**src/rtl/exec_control.sv**
```systemverilog
// Fetch/decode/execute sequencer for the 8-bit ALU: owns pc, a 4x8 register file
// and the Z/C flags; reads a synchronous ROM, drives the ALU and writes results back.
module exec_control #(
   parameter logic [7:0] PC_RESET = 8'h00
) (
   input  logic       clk,
   input  logic       reset,
   output logic [7:0] instr_addr,
   input  logic [7:0] instr_data,
   output logic [7:0] alu_in1,
   output logic [7:0] alu_in2,
   output logic [2:0] alu_mode,
   input  logic [7:0] alu_out,
   input  logic       alu_flag_zero,
   input  logic       alu_flag_carry,
   output logic       flag_z,
   output logic       flag_c,
   output logic       instr_done,
   output logic       halted,
   input  logic [1:0] dbg_sel,
   output logic [7:0] dbg_data,
   output logic [2:0] dbg_state
);

   localparam logic [2:0] S_FETCH  = 3'd0;
   localparam logic [2:0] S_DECODE = 3'd1;
   localparam logic [2:0] S_EXEC   = 3'd2;
   localparam logic [2:0] S_FETCH2 = 3'd3;
   localparam logic [2:0] S_IMM    = 3'd4;
   localparam logic [2:0] S_HALT   = 3'd5;

   logic [2:0] state;
   logic [7:0] pc;
   logic [3:0] ir_op;
   logic [1:0] ir_a;
   logic [7:0] regs [4];

   // Fields of the byte arriving from the ROM during DECODE
   logic [3:0] d_op;
   logic [1:0] d_a;
   logic [1:0] d_b;
   logic [7:0] d_simm;
   logic [2:0] d_mode;
   logic       d_single;

   assign d_op     = instr_data[7:4];
   assign d_a      = instr_data[3:2];
   assign d_b      = instr_data[1:0];
   assign d_simm   = {{6{d_b[1]}}, d_b};
   assign d_single = (d_op == 4'h7) || (d_op == 4'hC) || (d_op == 4'hD) || (d_op == 4'hE);

   always_comb begin
      d_mode = 3'b000;
      case (d_op)
         4'h1:    d_mode = 3'b001;
         4'h2:    d_mode = 3'b010;
         4'h3:    d_mode = 3'b011;
         4'h4:    d_mode = 3'b100;
         4'h5:    d_mode = 3'b101;
         default: d_mode = 3'b000;
      endcase
   end

   assign instr_addr = pc;
   assign halted     = (state == S_HALT);
   assign dbg_data   = regs[dbg_sel];
   assign dbg_state  = state;
   assign instr_done = (state == S_EXEC) || (state == S_IMM) ||
                       ((state == S_DECODE) && d_single);

   always_ff @(posedge clk or posedge reset) begin
      if (reset) begin
         state    <= S_FETCH;
         pc       <= PC_RESET;
         ir_op    <= 4'h0;
         ir_a     <= 2'd0;
         flag_z   <= 1'b0;
         flag_c   <= 1'b0;
         alu_in1  <= 8'd0;
         alu_in2  <= 8'd0;
         alu_mode <= 3'b000;
         for (int i = 0; i < 4; i++) regs[i] <= 8'd0;
      end else begin
         case (state)
            S_FETCH: state <= S_DECODE;
            S_DECODE: begin
               ir_op <= d_op;
               ir_a  <= d_a;
               pc    <= pc + 8'd1;
               case (d_op)
                  4'h0, 4'h2, 4'h3, 4'h4, 4'h5: begin
                     alu_in1  <= regs[d_a];
                     alu_in2  <= regs[d_b];
                     alu_mode <= d_mode;
                     state    <= S_EXEC;
                  end
                  // ALU subtracts in1 from in2, so the operands swap for Ra-Rb
                  4'h1: begin
                     alu_in1  <= regs[d_b];
                     alu_in2  <= regs[d_a];
                     alu_mode <= d_mode;
                     state    <= S_EXEC;
                  end
                  4'h6: begin
                     alu_in1  <= regs[d_a];
                     alu_in2  <= d_simm;
                     alu_mode <= d_mode;
                     state    <= S_EXEC;
                  end
                  4'h7: begin
                     regs[d_a] <= regs[d_b];
                     state     <= S_FETCH;
                  end
                  4'h8, 4'h9, 4'hA, 4'hB: state <= S_FETCH2;
                  4'hF:                   state <= S_HALT;
                  default:                state <= S_FETCH;
               endcase
            end
            S_EXEC: begin
               if (ir_op != 4'h2) regs[ir_a] <= alu_out;
               flag_z <= alu_flag_zero;
               // Logic ops leave carry alone
               if ((ir_op <= 4'h2) || (ir_op == 4'h6)) flag_c <= alu_flag_carry;
               state <= S_FETCH;
            end
            S_FETCH2: state <= S_IMM;
            S_IMM: begin
               pc <= pc + 8'd1;
               case (ir_op)
                  4'h8: pc <= instr_data;
                  4'h9: if (flag_z) pc <= instr_data;
                  4'hA: if (flag_c) pc <= instr_data;
                  4'hB: regs[ir_a] <= instr_data;
                  default: ;
               endcase
               state <= S_FETCH;
            end
            S_HALT:  state <= S_HALT;
            default: state <= S_FETCH;
         endcase
      end
   end

endmodule

```
**config.mk**
```make
export PLATFORM = asap7
export DESIGN_NAME = exec_control
export DESIGN_NICKNAME = d
export VERILOG_FILES = /design/src/rtl/exec_control.sv
export SDC_FILE = /design/constraint.sdc
export NUM_CORES = 1
export LEC_CHECK = 0
export BUFFER_PORTS_ARGS = -buffer_cell BUFx2_ASAP7_75t_R
export CORE_ASPECT_RATIO = 2
export CORE_MARGIN = 1
export CORE_UTILIZATION = 57
export CORNER = WC
export DETAILED_ROUTE_END_ITERATION = 8
export PLACE_DENSITY = 0.79
export SYNTH_ARGS = -nofsm -noshare
export SYNTH_HDL_FRONTEND = slang
export SYNTH_SLANG_ARGS = --single-unit
```
**constraint.sdc**
```tcl
# times in ps, capacitances in fF
create_clock -name clk -period 580 [get_ports clk]
set_clock_uncertainty 10 [all_clocks]
set_input_delay 116 -clock clk [delete_from_list [all_inputs] [get_ports clk]]
set_output_delay 116 -clock clk [all_outputs]
set_load 1 [all_outputs]
```
* Yosys cells after proc, flatten, opt, wreduce, memory -nomap -nowiden
Index checks and enable logic that the tools add are counted.
Word-level totals: input port bits 22, word-level logic and storage cells 107, bits in registers 70, output and inout port bits 42
Cells by class: eq/ne operators 29, mux-type cells 29, bitwise gates (word level) 4, $lt $le $gt $ge 7, reductions and logical operators 24, add/subtract/negate cells 1
Operators with widths (number):
- bitwise mux 32 bit | 3
- two-way mux 32 bit | 3
- one-hot mux 32 bit (3 select lines) | 1
- two-way mux 8 bit | 10
- binary-select mux 8 bit (select 2 bit) | 3
- == test 4 bit, second input constant | 12
- one-hot mux 8 bit (3 select lines) | 2
- demux 8 bit (select 2 bit) | 2
- one-hot mux 8 bit (2 select lines) | 2
- == test 4 x 3 -> 1 bit, second input constant | 5
- one-hot mux 3 bit (5 select lines) | 1
- greater-or-equal comparator 3 bit, second input constant | 4
- inverter 2 -> 3 bit | 4
- one-hot mux 3 bit (4 select lines) | 1
- one-hot mux 3 bit (3 select lines) | 1
- adder 8 x 1 -> 8 bit, second input constant | 1
- == test 4 x 2 -> 1 bit, second input constant | 2
- AND reduction 2 bit | 4
- OR reduction 7 bit | 1
- == test 3 x 2 -> 1 bit, second input constant | 2
- == test 3 bit, second input constant | 2
- logical OR 1 bit | 6
- < comparator 3 x 1 -> 1 bit, second input constant | 2
- nonzero test 3 bit | 2
- other kinds (14) | 18

* Depth between registers and ports, before layout
Gate-level depths: netlist (run 1).
depth after elaboration 8, gate-level depth with buffers 8, mapped depth without buffers 5

* Worst setup path before layout (run 1)
Ideal clock, no wire load.
path kind flip-flop to flip-flop, from reg state[2], in the netlist dbg_state[2], to reg regs[17] (netlist name), path buffers 2, setup time 34.4 ps, clock period less this slack 450.6 ps, slack 129.4 ps, data arrival time 406.2 ps, stages on the path, launching flop included 8, path through DFFASRHQNx1 -> BUFx6f -> XOR2x1 -> NAND2x2 -> BUFx6f -> AOI221x1 -> NAND2x2 -> OA21x2
Between the ends: cells in the longest elaborated chain, start to end 3, elaborated cells between the ends (all ways) 9, those cells by class 6 x eq/ne; 1 x mux; 2 x reduce/logical
Ends and longest elaborated chain:
- from (decl) | RTL line 32 | logic [2:0] state;
- from (signal assigned) | RTL line 73 | state <= S_FETCH;
- from (signal assigned) | RTL line 85 | S_FETCH: state <= S_DECODE;
- from (signal assigned) | RTL line 95 | state <= S_EXEC;
- == test 3 bit (tied with other cells) | RTL line 84 | case (state)
- != test 2 x 1 -> 1 bit (no source line) (tied with other cells)
- AND reduction 4 bit (no source line)
- to (signal, indexed assignment) | RTL line 111 | regs[d_a] <= regs[d_b];
- to (signal, indexed assignment) | RTL line 120 | if (ir_op != 4'h2) regs[ir_a] <= alu_out;
- to (signal, indexed assignment) | RTL line 133 | 4'hB: regs[ir_a] <= instr_data;
- to (decl) | RTL line 36 | logic [7:0] regs [4];
Several ways; a longest one is shown, not always the timed one. A chain may end at the register's enable or synchronous reset.

* Worst setup path after layout (run 1)
from reg state[1], in the netlist dbg_state[1], to out instr_done
Between the ends: cells in the longest elaborated chain, start to end 3, elaborated cells between the ends (all ways) 6, those cells by class 3 x eq/ne; 3 x reduce/logical
Ends and longest elaborated chain:
- == test 3 x 2 -> 1 bit (tied with other cells) | RTL line 68 | assign instr_done = (state == S_EXEC) || (state == S_IMM) ||
- logical OR 1 bit or logical AND 1 bit (tied branches) | RTL line 68, 69
- logical OR 1 bit * | RTL line 68
- to (decl) | RTL line 18 | output logic instr_done,
Every way passes the cells marked *; elsewhere a longest branch is shown, timed or not.

==> results.md, run 1 <==
### Status
- status: completed

### Placed design
- last weighted congestion value of the routability-driven placer: 0.6205
- sum of net half-perimeters after detailed placement: 1.603 mm
- number of placed instances with taps included: 834
- number of buffers inserted by port buffering: 63

### Logic synthesis
- count of yosys warnings during synthesis: 1
- Yosys cell types: 35
- Post-synth top flop: DFFASRHQNx1_ASAP7_75t_R
- cell area after technology mapping: 78.56 µm²
- flop and latch count out of synthesis: 70
- number of standard cells after synthesis: 613
- average instance area after synthesis: 0.1282 µm²
- register area share after synthesis: 0.3378
- Post-synth ARST share: 1.000

### Timing
- number of endpoints with negative hold slack in the final report: 0
- crit path time final: 561.8 ps
- crit share post-route: 0.9687
- highest attainable clock frequency: 1780 MHz
- count of endpoints failing setup in the final report: 0
- Slew Viols, Final: 0
- transition at the pin with the smallest max-transition slack: 207.8 ps
- Setup TNS: 0 ps
- relative max-transition margin: 0.3505
- RSZ-0062 raised after global routing: no

### Power
- LEAKAGE: 804.4 nW
- Max VDD drop: 3221 µV
- power density over cell area: 9168 nW/µm²

### Setup path
- kind of capture point of the worst setup path: output port
- data arrival time of the critical path: 436 ps
- Setup crit start kind: register
- Critical Path Max Stage Delay: 120 ps
- cell breakdown of the critical path: NAND2x1 -> OR2x2 -> OR3x1 -> NAND2x1 -> BUFx2
- top fanout value on the critical path: 8
- Buf+Inv Stages, Crit Path: 1
- CP most frequent cell: NAND2x1_ASAP7_75t_R
- Req. time, crit path: 454 ps
- critical setup path kind: register to output port
- Worst path slowest cell: DFFASRHQNx1_ASAP7_75t_R
- gate family responsible for the most delay along the worst path: simple AND/OR/NAND/NOR gates

### Flow run
- number of max-capacitance violations reported: 0

### Floorplan
- I/O pin cnt: 64
- Core Box Area: 136.1 µm²
- Site Rows: 61
- Chip Height: 18.60 µm
- Die Footprint: 191.6 µm²
- DIE WIDTH: 10.30 µm
- initial cell density of the core: 0.5773

### Global route
- vias in the first global route: 6052
- overflow left after global routing: 0
- pin count of the biggest net entering global routing: 42
- wire length of the first global-routing pass: 3.110 mm
- total global-route track usage: 0.1303

### Clock network
- Clock Root Buffer: BUFx4_ASAP7_75t_R
- number of sinks handled by clock tree synthesis: 70
- latest clock arrival within the worst-skew pair: 97 ps
- TritonCTS clock tree: done
- cts hold-fix bufs: 0
- clock-pin slew on the worst setup and hold paths: 39 ps
- number of buffers created by CTS: 9
- H-tree depth: 3
- maximum root-to-sink buffer count: 2

### Drt
- via count of the routed design: 6439
- average wire per standard cell: 2.413 µm
- via density per instance: 7.531
- wirelength, routed: 2.063 mm
- number of nets with antenna violations after routing: 0
- iteration count of the initial detailed-routing pass: 4
- DRC viols: 0
- Initial DRC Count: 202

### Cells and area
- fraction of final layout cells with drive strength greater than 1: 0.3452
- Non-Filler Instances: 855
- number of nets at the end of the flow: 750
- diode insertion count for antenna repair: 0
- most frequent standard cell in the layout excluding fill and tap cells: AO21x1_ASAP7_75t_R
- synth-to-layout area growth: 13.72%
- most frequent cells in the layout: AO21x1_ASAP7_75t_R, INVx1_ASAP7_75t_R, BUFx2_ASAP7_75t_R
- share of the core filled with cells in the final layout: 0.6565

### Min path
- HP Class: input port to asynchronous set/reset pin

[sequential cells by signal, summed over array words and instances (netlist names)]
signal      count
instr_addr      8
regs           32
dbg_state       3
alu_mode        3
alu_in2         8
ir_op           4
flag_c          1
flag_z          1
ir_a            2
alu_in1         8
[cell usage after synthesis, drive strengths merged, types with 8 or more instances]
cell,instances,area share
AO21,78,0.087
AO221,8,0.015
AOI21,9,0.013
OA21,60,0.078
DFFASRHQN,70,0.34
AO22,17,0.028
BUF,45,0.048
AND3,13,0.015
OR3,18,0.020
OA211,40,0.059
NAND2,46,0.053
AO222,24,0.053
AOI221,10,0.026
INV,80,0.046
OR2,13,0.014
NOR2,44,0.050
[path summary, 6_finish.rpt]
path / from / cells past startpoint / to / slack (ps)
worst max-delay path: dbg_state[1] / 5 / instr_done / 18
worst min-delay path: reset / 2 / instr_addr[3] / 48
worst max register to register: dbg_state[2] / 7 / regs[10] / 64
worst min register to register: alu_mode[2] / 1 / alu_mode[2] / 71
max in group asynchronous: reset / 3 / regs[6] / 359
min in group clk: instr_data[3] / 2 / ir_a[1] / 54
[logic make-up (layout without fill, tap and decap cells)]
logic type | after synthesis | count (layout) | synth area share
buffers and inverters | 125 | 176 | 0.09410
AOI/OAI and AO/OA | 255 | 255 | 0.3758
xor gates and xnor gates | 3 | 3 | 0.006310
and+or+nand+nor | 159 | 159 | 0.1854
other | 1 | 70 | 0.0005568
DFF | 70 | 70 | 0.3378
[layer usage]
| layer | share of wire | wire length, µm | global-route usage |
|---|---|---|---|
| M2 | 0.27 | 559 | 0.2147 |
| M3 | 0.57 | 1174 | 0.3125 |
| M4 | 0.080 | 165 | 0.02854 |
| M5 | 0.074 | 153 | 0.07075 |
| M6 | 0 | 0 | 0.0003248 |
| M7 | 0.0044 | 9 | 0.005675 |
[power breakdown]
| part | leakage [nW] | internal [mW] | total, mW | switching (mW) |
|---|---|---|---|---|
| Clock | 26.8 | 0.0281 | 0.0756 | 0.0475 |
| Combinational | 606 | 0.237 | 0.485 | 0.247 |
| Sequential | 172 | 0.198 | 0.258 | 0.0601 |
[final cells by class]
cell class                 instances  area, µm²
timing repair buffer              80      6.124
clock buffer                       9     0.9185
tap                              122      3.558
multi-input combinational        417      44.59
clock inverter                     7     0.9185
sequential                        70      26.54
inverter                          80      3.630
tie                               70      3.062
fill                             768      46.74
[stage by stage]
stage	power [mW]	hold WS [ps]	cell area [µm²]	setup slack, ps
floorplan	0.6588	69.06	81.58	129.4
global placement	0.7273	71.85	87.12	70.40
detailed placement	0.7368	72.39	87.12	68.32
CTS	0.8142	50.93	89.33	21.98
global route	0.8452	47.55	89.33	5.794
finish	0.8190	48.41	89.33	18.17
[timing repair]
item,4_1_cts,5_1_grt
setup buffers,5,0
gates resized for setup,0,0
hold endpoints to repair,0,0
setup endpoints to repair,1,0
Note: power is estimated with default switching activity, not from simulation.
==> run 2: changes to the inputs <==
Settings changed: CELL_PAD_IN_SITES_DETAIL_PLACEMENT set to 1, CELL_PAD_IN_SITES_GLOBAL_PLACEMENT set to 2, CORE_MARGIN 1 to 1.5, CORE_UTILIZATION 57 to 39, PLACE_DENSITY 0.79 to not set, PLACE_DENSITY_LB_ADDON set to 0.1.
==> results.md, run 2 (synthesized netlist as in run 1, its figures left out) <==
### Status
- status: completed, unchanged

### Placed design
- sum of net half-perimeters after detailed placement: 1.926 mm, was 1.603 mm
- dpl ws: 49.83 ps, was 68.32 ps
- number of placed instances with taps included: 865, was 834
- number of buffers inserted by port buffering: 63, unchanged
- last weighted congestion value of the routability-driven placer: 0.5544, was 0.6205

### Cells and area
- diode insertion count for antenna repair: 0, unchanged
- Non-Filler Instances: 883, was 855
- most frequent cells in the layout: BUFx2_ASAP7_75t_R, AO21x1_ASAP7_75t_R, INVx1_ASAP7_75t_R, was AO21x1_ASAP7_75t_R, INVx1_ASAP7_75t_R, BUFx2_ASAP7_75t_R
- Filler Cell Count: 1380, was 768
- fraction of final layout cells with drive strength greater than 1: 0.3487, was 0.3452
- Largest Register: regs, unchanged
- most frequent standard cell in the layout excluding fill and tap cells: BUFx2_ASAP7_75t_R, was AO21x1_ASAP7_75t_R
- synth-to-layout area growth: 14.94%, was 13.72%
- number of nets at the end of the flow: 755, was 750
- Largest register FFs: 32, unchanged

### Drt
- DRC viols: 0, unchanged
- Initial DRC Count: 148, was 202
- via density per instance: 7.362, was 7.531
- number of nets with antenna violations after routing: 0, unchanged
- iteration count of the initial detailed-routing pass: 3, was 4
- wirelength, routed: 2.405 mm, was 2.063 mm
- via count of the routed design: 6501, was 6439
- average wire per standard cell: 2.724 µm, was 2.413 µm

### Setup path
- capture point of the worst reg-to-reg path: regs[17], was regs[10]
- Critical Path Max Stage Delay: 148 ps, was 120 ps
- Req. time, crit path: 454 ps, about the same
- Setup crit start kind: register, unchanged
- reg-to-reg critical path startpoint: dbg_state[2], unchanged
- gate family responsible for the most delay along the worst path: simple AND/OR/NAND/NOR gates, unchanged
- kind of capture point of the worst setup path: output port, unchanged
- critical setup path kind: register to output port, unchanged
- setup slack, reg-to-reg: 49 ps, was 64 ps
- cell breakdown of the critical path: OR2x2 -> OR3x1 -> NAND2x1 -> BUFx2, was NAND2x1 -> OR2x2 -> OR3x1 -> NAND2x1 -> BUFx2
- Buf+Inv Stages, Crit Path: 1, unchanged
- Worst path slowest cell: DFFASRHQNx1_ASAP7_75t_R, unchanged
- data arrival time of the critical path: 428 ps, was 436 ps
- logic depth of the worst register-to-register path: 7, unchanged
- top fanout value on the critical path: 9, was 8

### Flow run
- number of max-capacitance violations reported: 0, unchanged

### Clock network
- cts hold-fix bufs: 0, unchanged
- clock-pin slew on the worst setup and hold paths: 35 ps, was 39 ps
- number of buffers created by CTS: 9, unchanged
- TritonCTS clock tree: done, unchanged
- latest clock arrival within the worst-skew pair: 96 ps, was 97 ps
- H-tree depth: 3, unchanged
- number of sinks handled by clock tree synthesis: 70, unchanged
- Clock Root Buffer: BUFx4_ASAP7_75t_R, unchanged
- maximum root-to-sink buffer count: 2, unchanged
- post-cts resize count: 0, unchanged

### Timing
- highest attainable clock frequency: 1804 MHz, was 1780 MHz
- count of endpoints failing setup in the final report: 0, unchanged
- transition at the pin with the smallest max-transition slack: 193.0 ps, was 207.8 ps
- RSZ-0062 raised after global routing: no, unchanged
- number of endpoints with negative hold slack in the final report: 0, unchanged
- Setup TNS: 0 ps, unchanged
- min setup slack post-route: 25.78 ps, was 18.17 ps
- Slew Viols, Final: 0, unchanged
- crit path time final: 554.2 ps, was 561.8 ps
- relative max-transition margin: 0.3970, was 0.3505
- crit share post-route: 0.9555, was 0.9687

### Floorplan
- Site Rows: 73, was 61
- DIE WIDTH: 13.04 µm, was 10.30 µm
- I/O pin cnt: 64, unchanged
- Core Box Area: 196.9 µm², was 136.1 µm²
- Chip Height: 23.07 µm, was 18.60 µm
- initial cell density of the core: 0.3990, was 0.5773
- Die Footprint: 300.7 µm², was 191.6 µm²

### Power
- sequential power share: 0.309, was 0.315
- share of total power consumed by net switching: 0.4225, was 0.4333
- net load switching power: 0.3494 mW, was 0.3549 mW
- power density over cell area: 9157 nW/µm², was 9168 nW/µm²
- clock network fraction of design power: 0.098, was 0.092
- P_int: 0.4767 mW, was 0.4633 mW
- LEAKAGE: 812.2 nW, was 804.4 nW
- Max VDD drop: 2322 µV, was 3221 µV
- Comb pwr share: 0.593, about the same

### Global route
- wire length of the first global-routing pass: 3.495 mm, was 3.110 mm
- overflow left after global routing: 0, unchanged
- pin count of the biggest net entering global routing: 58, was 42
- total global-route track usage: 0.09634, was 0.1303
- vias in the first global route: 6036, was 6052

### Min path
- HP Class: input port to asynchronous set/reset pin, unchanged

run 2: cell count changes in the layout (fill, tap and decap cells not counted), sizes merged:
cell     previous run  this run
INV                86        82
CKINVDC             1         0
BUF                89        98
run 2: per-layer routing:
metal  part of all wire  vias up  wire [µm]  global-route usage
M1                    -     2376          -                   -
M2                 0.30     3780        728              0.1591
M3                 0.61      287       1478              0.2467
M4                0.052       58        124             0.02201
M5                0.031        0         74             0.02817
M6                    0        0          0                   0
M7                    0        -          0                   0
run 2: worst max-delay path by stage:
stage | depth (start not counted) | end | from
final | 4 | instr_done | dbg_state[0]
after global routing | 4 | instr_done | dbg_state[0]
after CTS | 4 | instr_done | dbg_state[0]
after detailed placement | 6 | alu_in2[2] | instr_data[5]
after global placement | 6 | alu_in2[2] | instr_data[5]
after floorplan | 7 | regs[17] | dbg_state[2]
run 2: layout make-up:
type,count,area (µm²),area share
Multi-Input combinational cell,417,44.59,0.4938
Sequential cell,70,26.54,0.2939
Timing Repair Buffer,85,6.488,0.07186
Tap cell,146,4.257,0.04715
Inverter,80,3.630,0.04021
Tie cell,70,3.062,0.03391
Clock buffer,13,1.575,0.01744
Clock inverter,2,0.1604,0.001776
run 2: power groups by stage:
stage | Sequential, mW | Clock, mW | Combinational [mW]
final | 0.256 | 0.0807 | 0.490
after global routing | 0.260 | 0.0852 | 0.514
after CTS | 0.256 | 0.0824 | 0.492
after detailed placement | 0.262 | 0 | 0.486
after global placement | 0.260 | 0 | 0.480
after floorplan | 0.244 | 0 | 0.414
run 2: through the flow:
| stage | instance area (µm²) | hold WS [ps] | total power, mW | utilization |
|---|---|---|---|---|
| final | 90.29 | 24.35 | 0.8268 | 0.4586 |
| after CTS | 90.29 | 19.99 | 0.8303 | 0.4586 |
| after floorplan | 81.58 | 69.06 | 0.6588 | - |
| after detailed placement | 88.34 | 73.31 | 0.7477 | 0.4486 |
| after global routing | 90.29 | 17.67 | 0.8596 | 0.4586 |
| after global placement | 88.34 | 72.04 | 0.7405 | 0.4486 |
run 2: worst reg2reg max path, stage delays in order, from the launching register on:
cell and delay, ps:
DFFASRHQNx1_ASAP7_75t_R 120, BUFx2_ASAP7_75t_R 54, INVx3_ASAP7_75t_R 18, AND3x1_ASAP7_75t_R 66, BUFx2_ASAP7_75t_R 73, AO22x1_ASAP7_75t_R 79, AO222x2_ASAP7_75t_R 51, OA21x2_ASAP7_75t_R 31
run 2: timing repair:
| item | in CTS | in global routing |
|---|---|---|
| endpoints found under the setup margin | 1 | 0 |
| hold endpoints to repair | 0 | 0 |
| setup buffers | 3 | 0 |
==> run 3: changes to the inputs <==
Settings changed: CELL_PAD_IN_SITES_DETAIL_PLACEMENT 1 to not set, CELL_PAD_IN_SITES_GLOBAL_PLACEMENT 2 to not set, CORE_UTILIZATION 39 to 57, PLACE_DENSITY set to 0.79, PLACE_DENSITY_LB_ADDON 0.1 to not set.
==> results.md, run 3 (synthesized netlist as in run 1, its figures left out) <==
### Setup path
- Req. time, crit path: 454 ps, about the same
- capture point of the worst reg-to-reg path: regs[0], was regs[17]
- top fanout value on the critical path: 8, was 9
- launch point of the worst path: dbg_state[2], was dbg_state[0]
- critical setup path kind: register to output port, unchanged
- setup slack, reg-to-reg: 68 ps, was 49 ps
- reg-to-reg critical path startpoint: dbg_state[2], unchanged
- kind of capture point of the worst setup path: output port, unchanged
- endpoint of the worst setup timing path: instr_done, unchanged
- Setup crit start kind: register, unchanged
- logic depth of the worst register-to-register path: 7, unchanged
- data arrival time of the critical path: 429 ps, was 428 ps

### Cells and area
- Largest Register: regs, unchanged
- diode insertion count for antenna repair: 0, unchanged
- cell area after layout: 88.98 µm², was 90.29 µm²
- number of nets at the end of the flow: 750, was 755
- Largest register FFs: 32, unchanged
- most frequent cells in the layout: AO21x1_ASAP7_75t_R, BUFx2_ASAP7_75t_R, INVx1_ASAP7_75t_R, was BUFx2_ASAP7_75t_R, AO21x1_ASAP7_75t_R, INVx1_ASAP7_75t_R
- fraction of final layout cells with drive strength greater than 1: 0.3452, was 0.3487
- Non-Filler Instances: 855, was 883
- Filler Cell Count: 757, was 1380
- synth-to-layout area growth: 13.27%, was 14.94%
- share of the core filled with cells in the final layout: 0.6539, was 0.4586

### Clock network
- H-tree depth: 3, unchanged
- number of sinks handled by clock tree synthesis: 70, unchanged
- number of buffers created by CTS: 9, unchanged
- maximum root-to-sink buffer count: 2, unchanged
- TritonCTS clock tree: done, unchanged
- Clock Root Buffer: BUFx4_ASAP7_75t_R, unchanged
- clock-pin slew on the worst setup and hold paths: 36 ps, was 35 ps
- cts hold-fix bufs: 0, unchanged
- latest clock arrival within the worst-skew pair: 95 ps, was 96 ps

### Drt
- wirelength, routed: 2.033 mm, was 2.405 mm
- via count of the routed design: 6497, was 6501
- average wire per standard cell: 2.378 µm, was 2.724 µm
- Initial DRC Count: 173, was 148
- number of nets with antenna violations after routing: 0, unchanged
- iteration count of the initial detailed-routing pass: 4, was 3
- via density per instance: 7.599, was 7.362
- DRC viols: 0, unchanged

### Status
- status: completed, unchanged

### Placed design
- number of placed instances with taps included: 835, was 865
- dpl cell area: 87.06 µm², was 88.34 µm²
- sum of net half-perimeters after detailed placement: 1.635 mm, was 1.926 mm
- last weighted congestion value of the routability-driven placer: 0.6378, was 0.5544
- number of buffers inserted by port buffering: 63, unchanged

### Power
- power density over cell area: 9218 nW/µm², was 9157 nW/µm²
- power consumption: 0.8202 mW, was 0.8268 mW
- Max VDD drop: 3308 µV, was 2322 µV
- LEAKAGE: 801.8 nW, was 812.2 nW

### Timing
- crit path time final: 554.5 ps, was 554.2 ps
- count of endpoints failing setup in the final report: 0, unchanged
- crit share post-route: 0.9561, was 0.9555
- number of endpoints with negative hold slack in the final report: 0, unchanged
- relative max-transition margin: 0.3729, was 0.3970
- transition at the pin with the smallest max-transition slack: 200.7 ps, was 193.0 ps
- highest attainable clock frequency: 1803 MHz, was 1804 MHz
- Slew Viols, Final: 0, unchanged
- Setup TNS: 0 ps, unchanged
- RSZ-0062 raised after global routing: no, unchanged

### Global route
- vias in the first global route: 5862, was 6036
- wire length of the first global-routing pass: 3.020 mm, was 3.495 mm
- total global-route track usage: 0.1098, was 0.09634
- pin count of the biggest net entering global routing: 42, was 58
- overflow left after global routing: 0, unchanged

### Floorplan
- Site Rows: 61, was 73
- initial cell density of the core: 0.5773, was 0.3990
- I/O pin cnt: 64, unchanged
- Die Footprint: 221.5 µm², was 300.7 µm²
- Chip Height: 19.60 µm, was 23.07 µm
- DIE WIDTH: 11.30 µm, was 13.04 µm
- Core Box Area: 136.1 µm², was 196.9 µm²

### Flow run
- number of max-capacitance violations reported: 0, unchanged

### Min path
- HP Class: input port to asynchronous set/reset pin, unchanged

## run 3: where the power goes
| group | internal (mW) | switching, mW | leakage [nW] |
|---|---|---|---|
| Clock | 0.0331 | 0.0421 | 27.0 |
| Sequential | 0.198 | 0.0593 | 172 |
| Combinational | 0.238 | 0.249 | 603 |
## run 3: repair_timing
item | CTS | global route
setup buffers | 4 | 0
setup endpoints to repair | 1 | 0
resized for setup | 0 | 0
## run 3: cell type report
type                            instances  area, µm²  share of cell area
Inverter                               80      3.630             0.04080
Multi-Input combinational cell        417      44.59              0.5011
Sequential cell                        70      26.54              0.2982
Clock inverter                          4     0.3645            0.004096
Timing Repair Buffer                   80      5.978             0.06718
Tie cell                               70      3.062             0.03441
Clock buffer                           12      1.268             0.01426
Tap cell                              122      3.558             0.03998
## run 3: worst min path at each step
stage	from	endpoint	slack [ps]	depth (start not counted)
detailed placement	alu_mode[2]	alu_mode[2]	74	1
CTS	reset	instr_addr[0]	40	2
floorplan	alu_mode[2]	alu_mode[2]	69	1
finish	reset	regs[10]	38	2
global route	reset	regs[24]	37	2
global placement	alu_mode[2]	alu_mode[2]	72	1
## run 3: layer usage
metal | track usage | wire (µm) | vias to the layer above
M3 | 0.2672 | 1172 | 538
M6 | 0.0002894 | 0 | 2
M5 | 0.05338 | 134 | 2
M7 | 0.002778 | 6 | -
M1 | - | - | 2367
M4 | 0.02362 | 186 | 102
M2 | 0.1788 | 533 | 3486
## run 3: metrics by stage
stage               setup slack [ps]  hold slack (ps)
finish                         25.47            37.59
global route                   11.85            36.84
CTS                            27.01            39.61
detailed placement             66.53            74.36
global placement               71.00            72.00
floorplan                      129.4            69.06
## run 3: worst max-delay path, stage by stage (launching register included)
cell and delay (ps):
DFFASRHQNx1_ASAP7_75t_R 115, NAND2x1_ASAP7_75t_R 38, OR2x2_ASAP7_75t_R 64, OR3x1_ASAP7_75t_R 56, NAND2x1_ASAP7_75t_R 23, BUFx2_ASAP7_75t_R 36
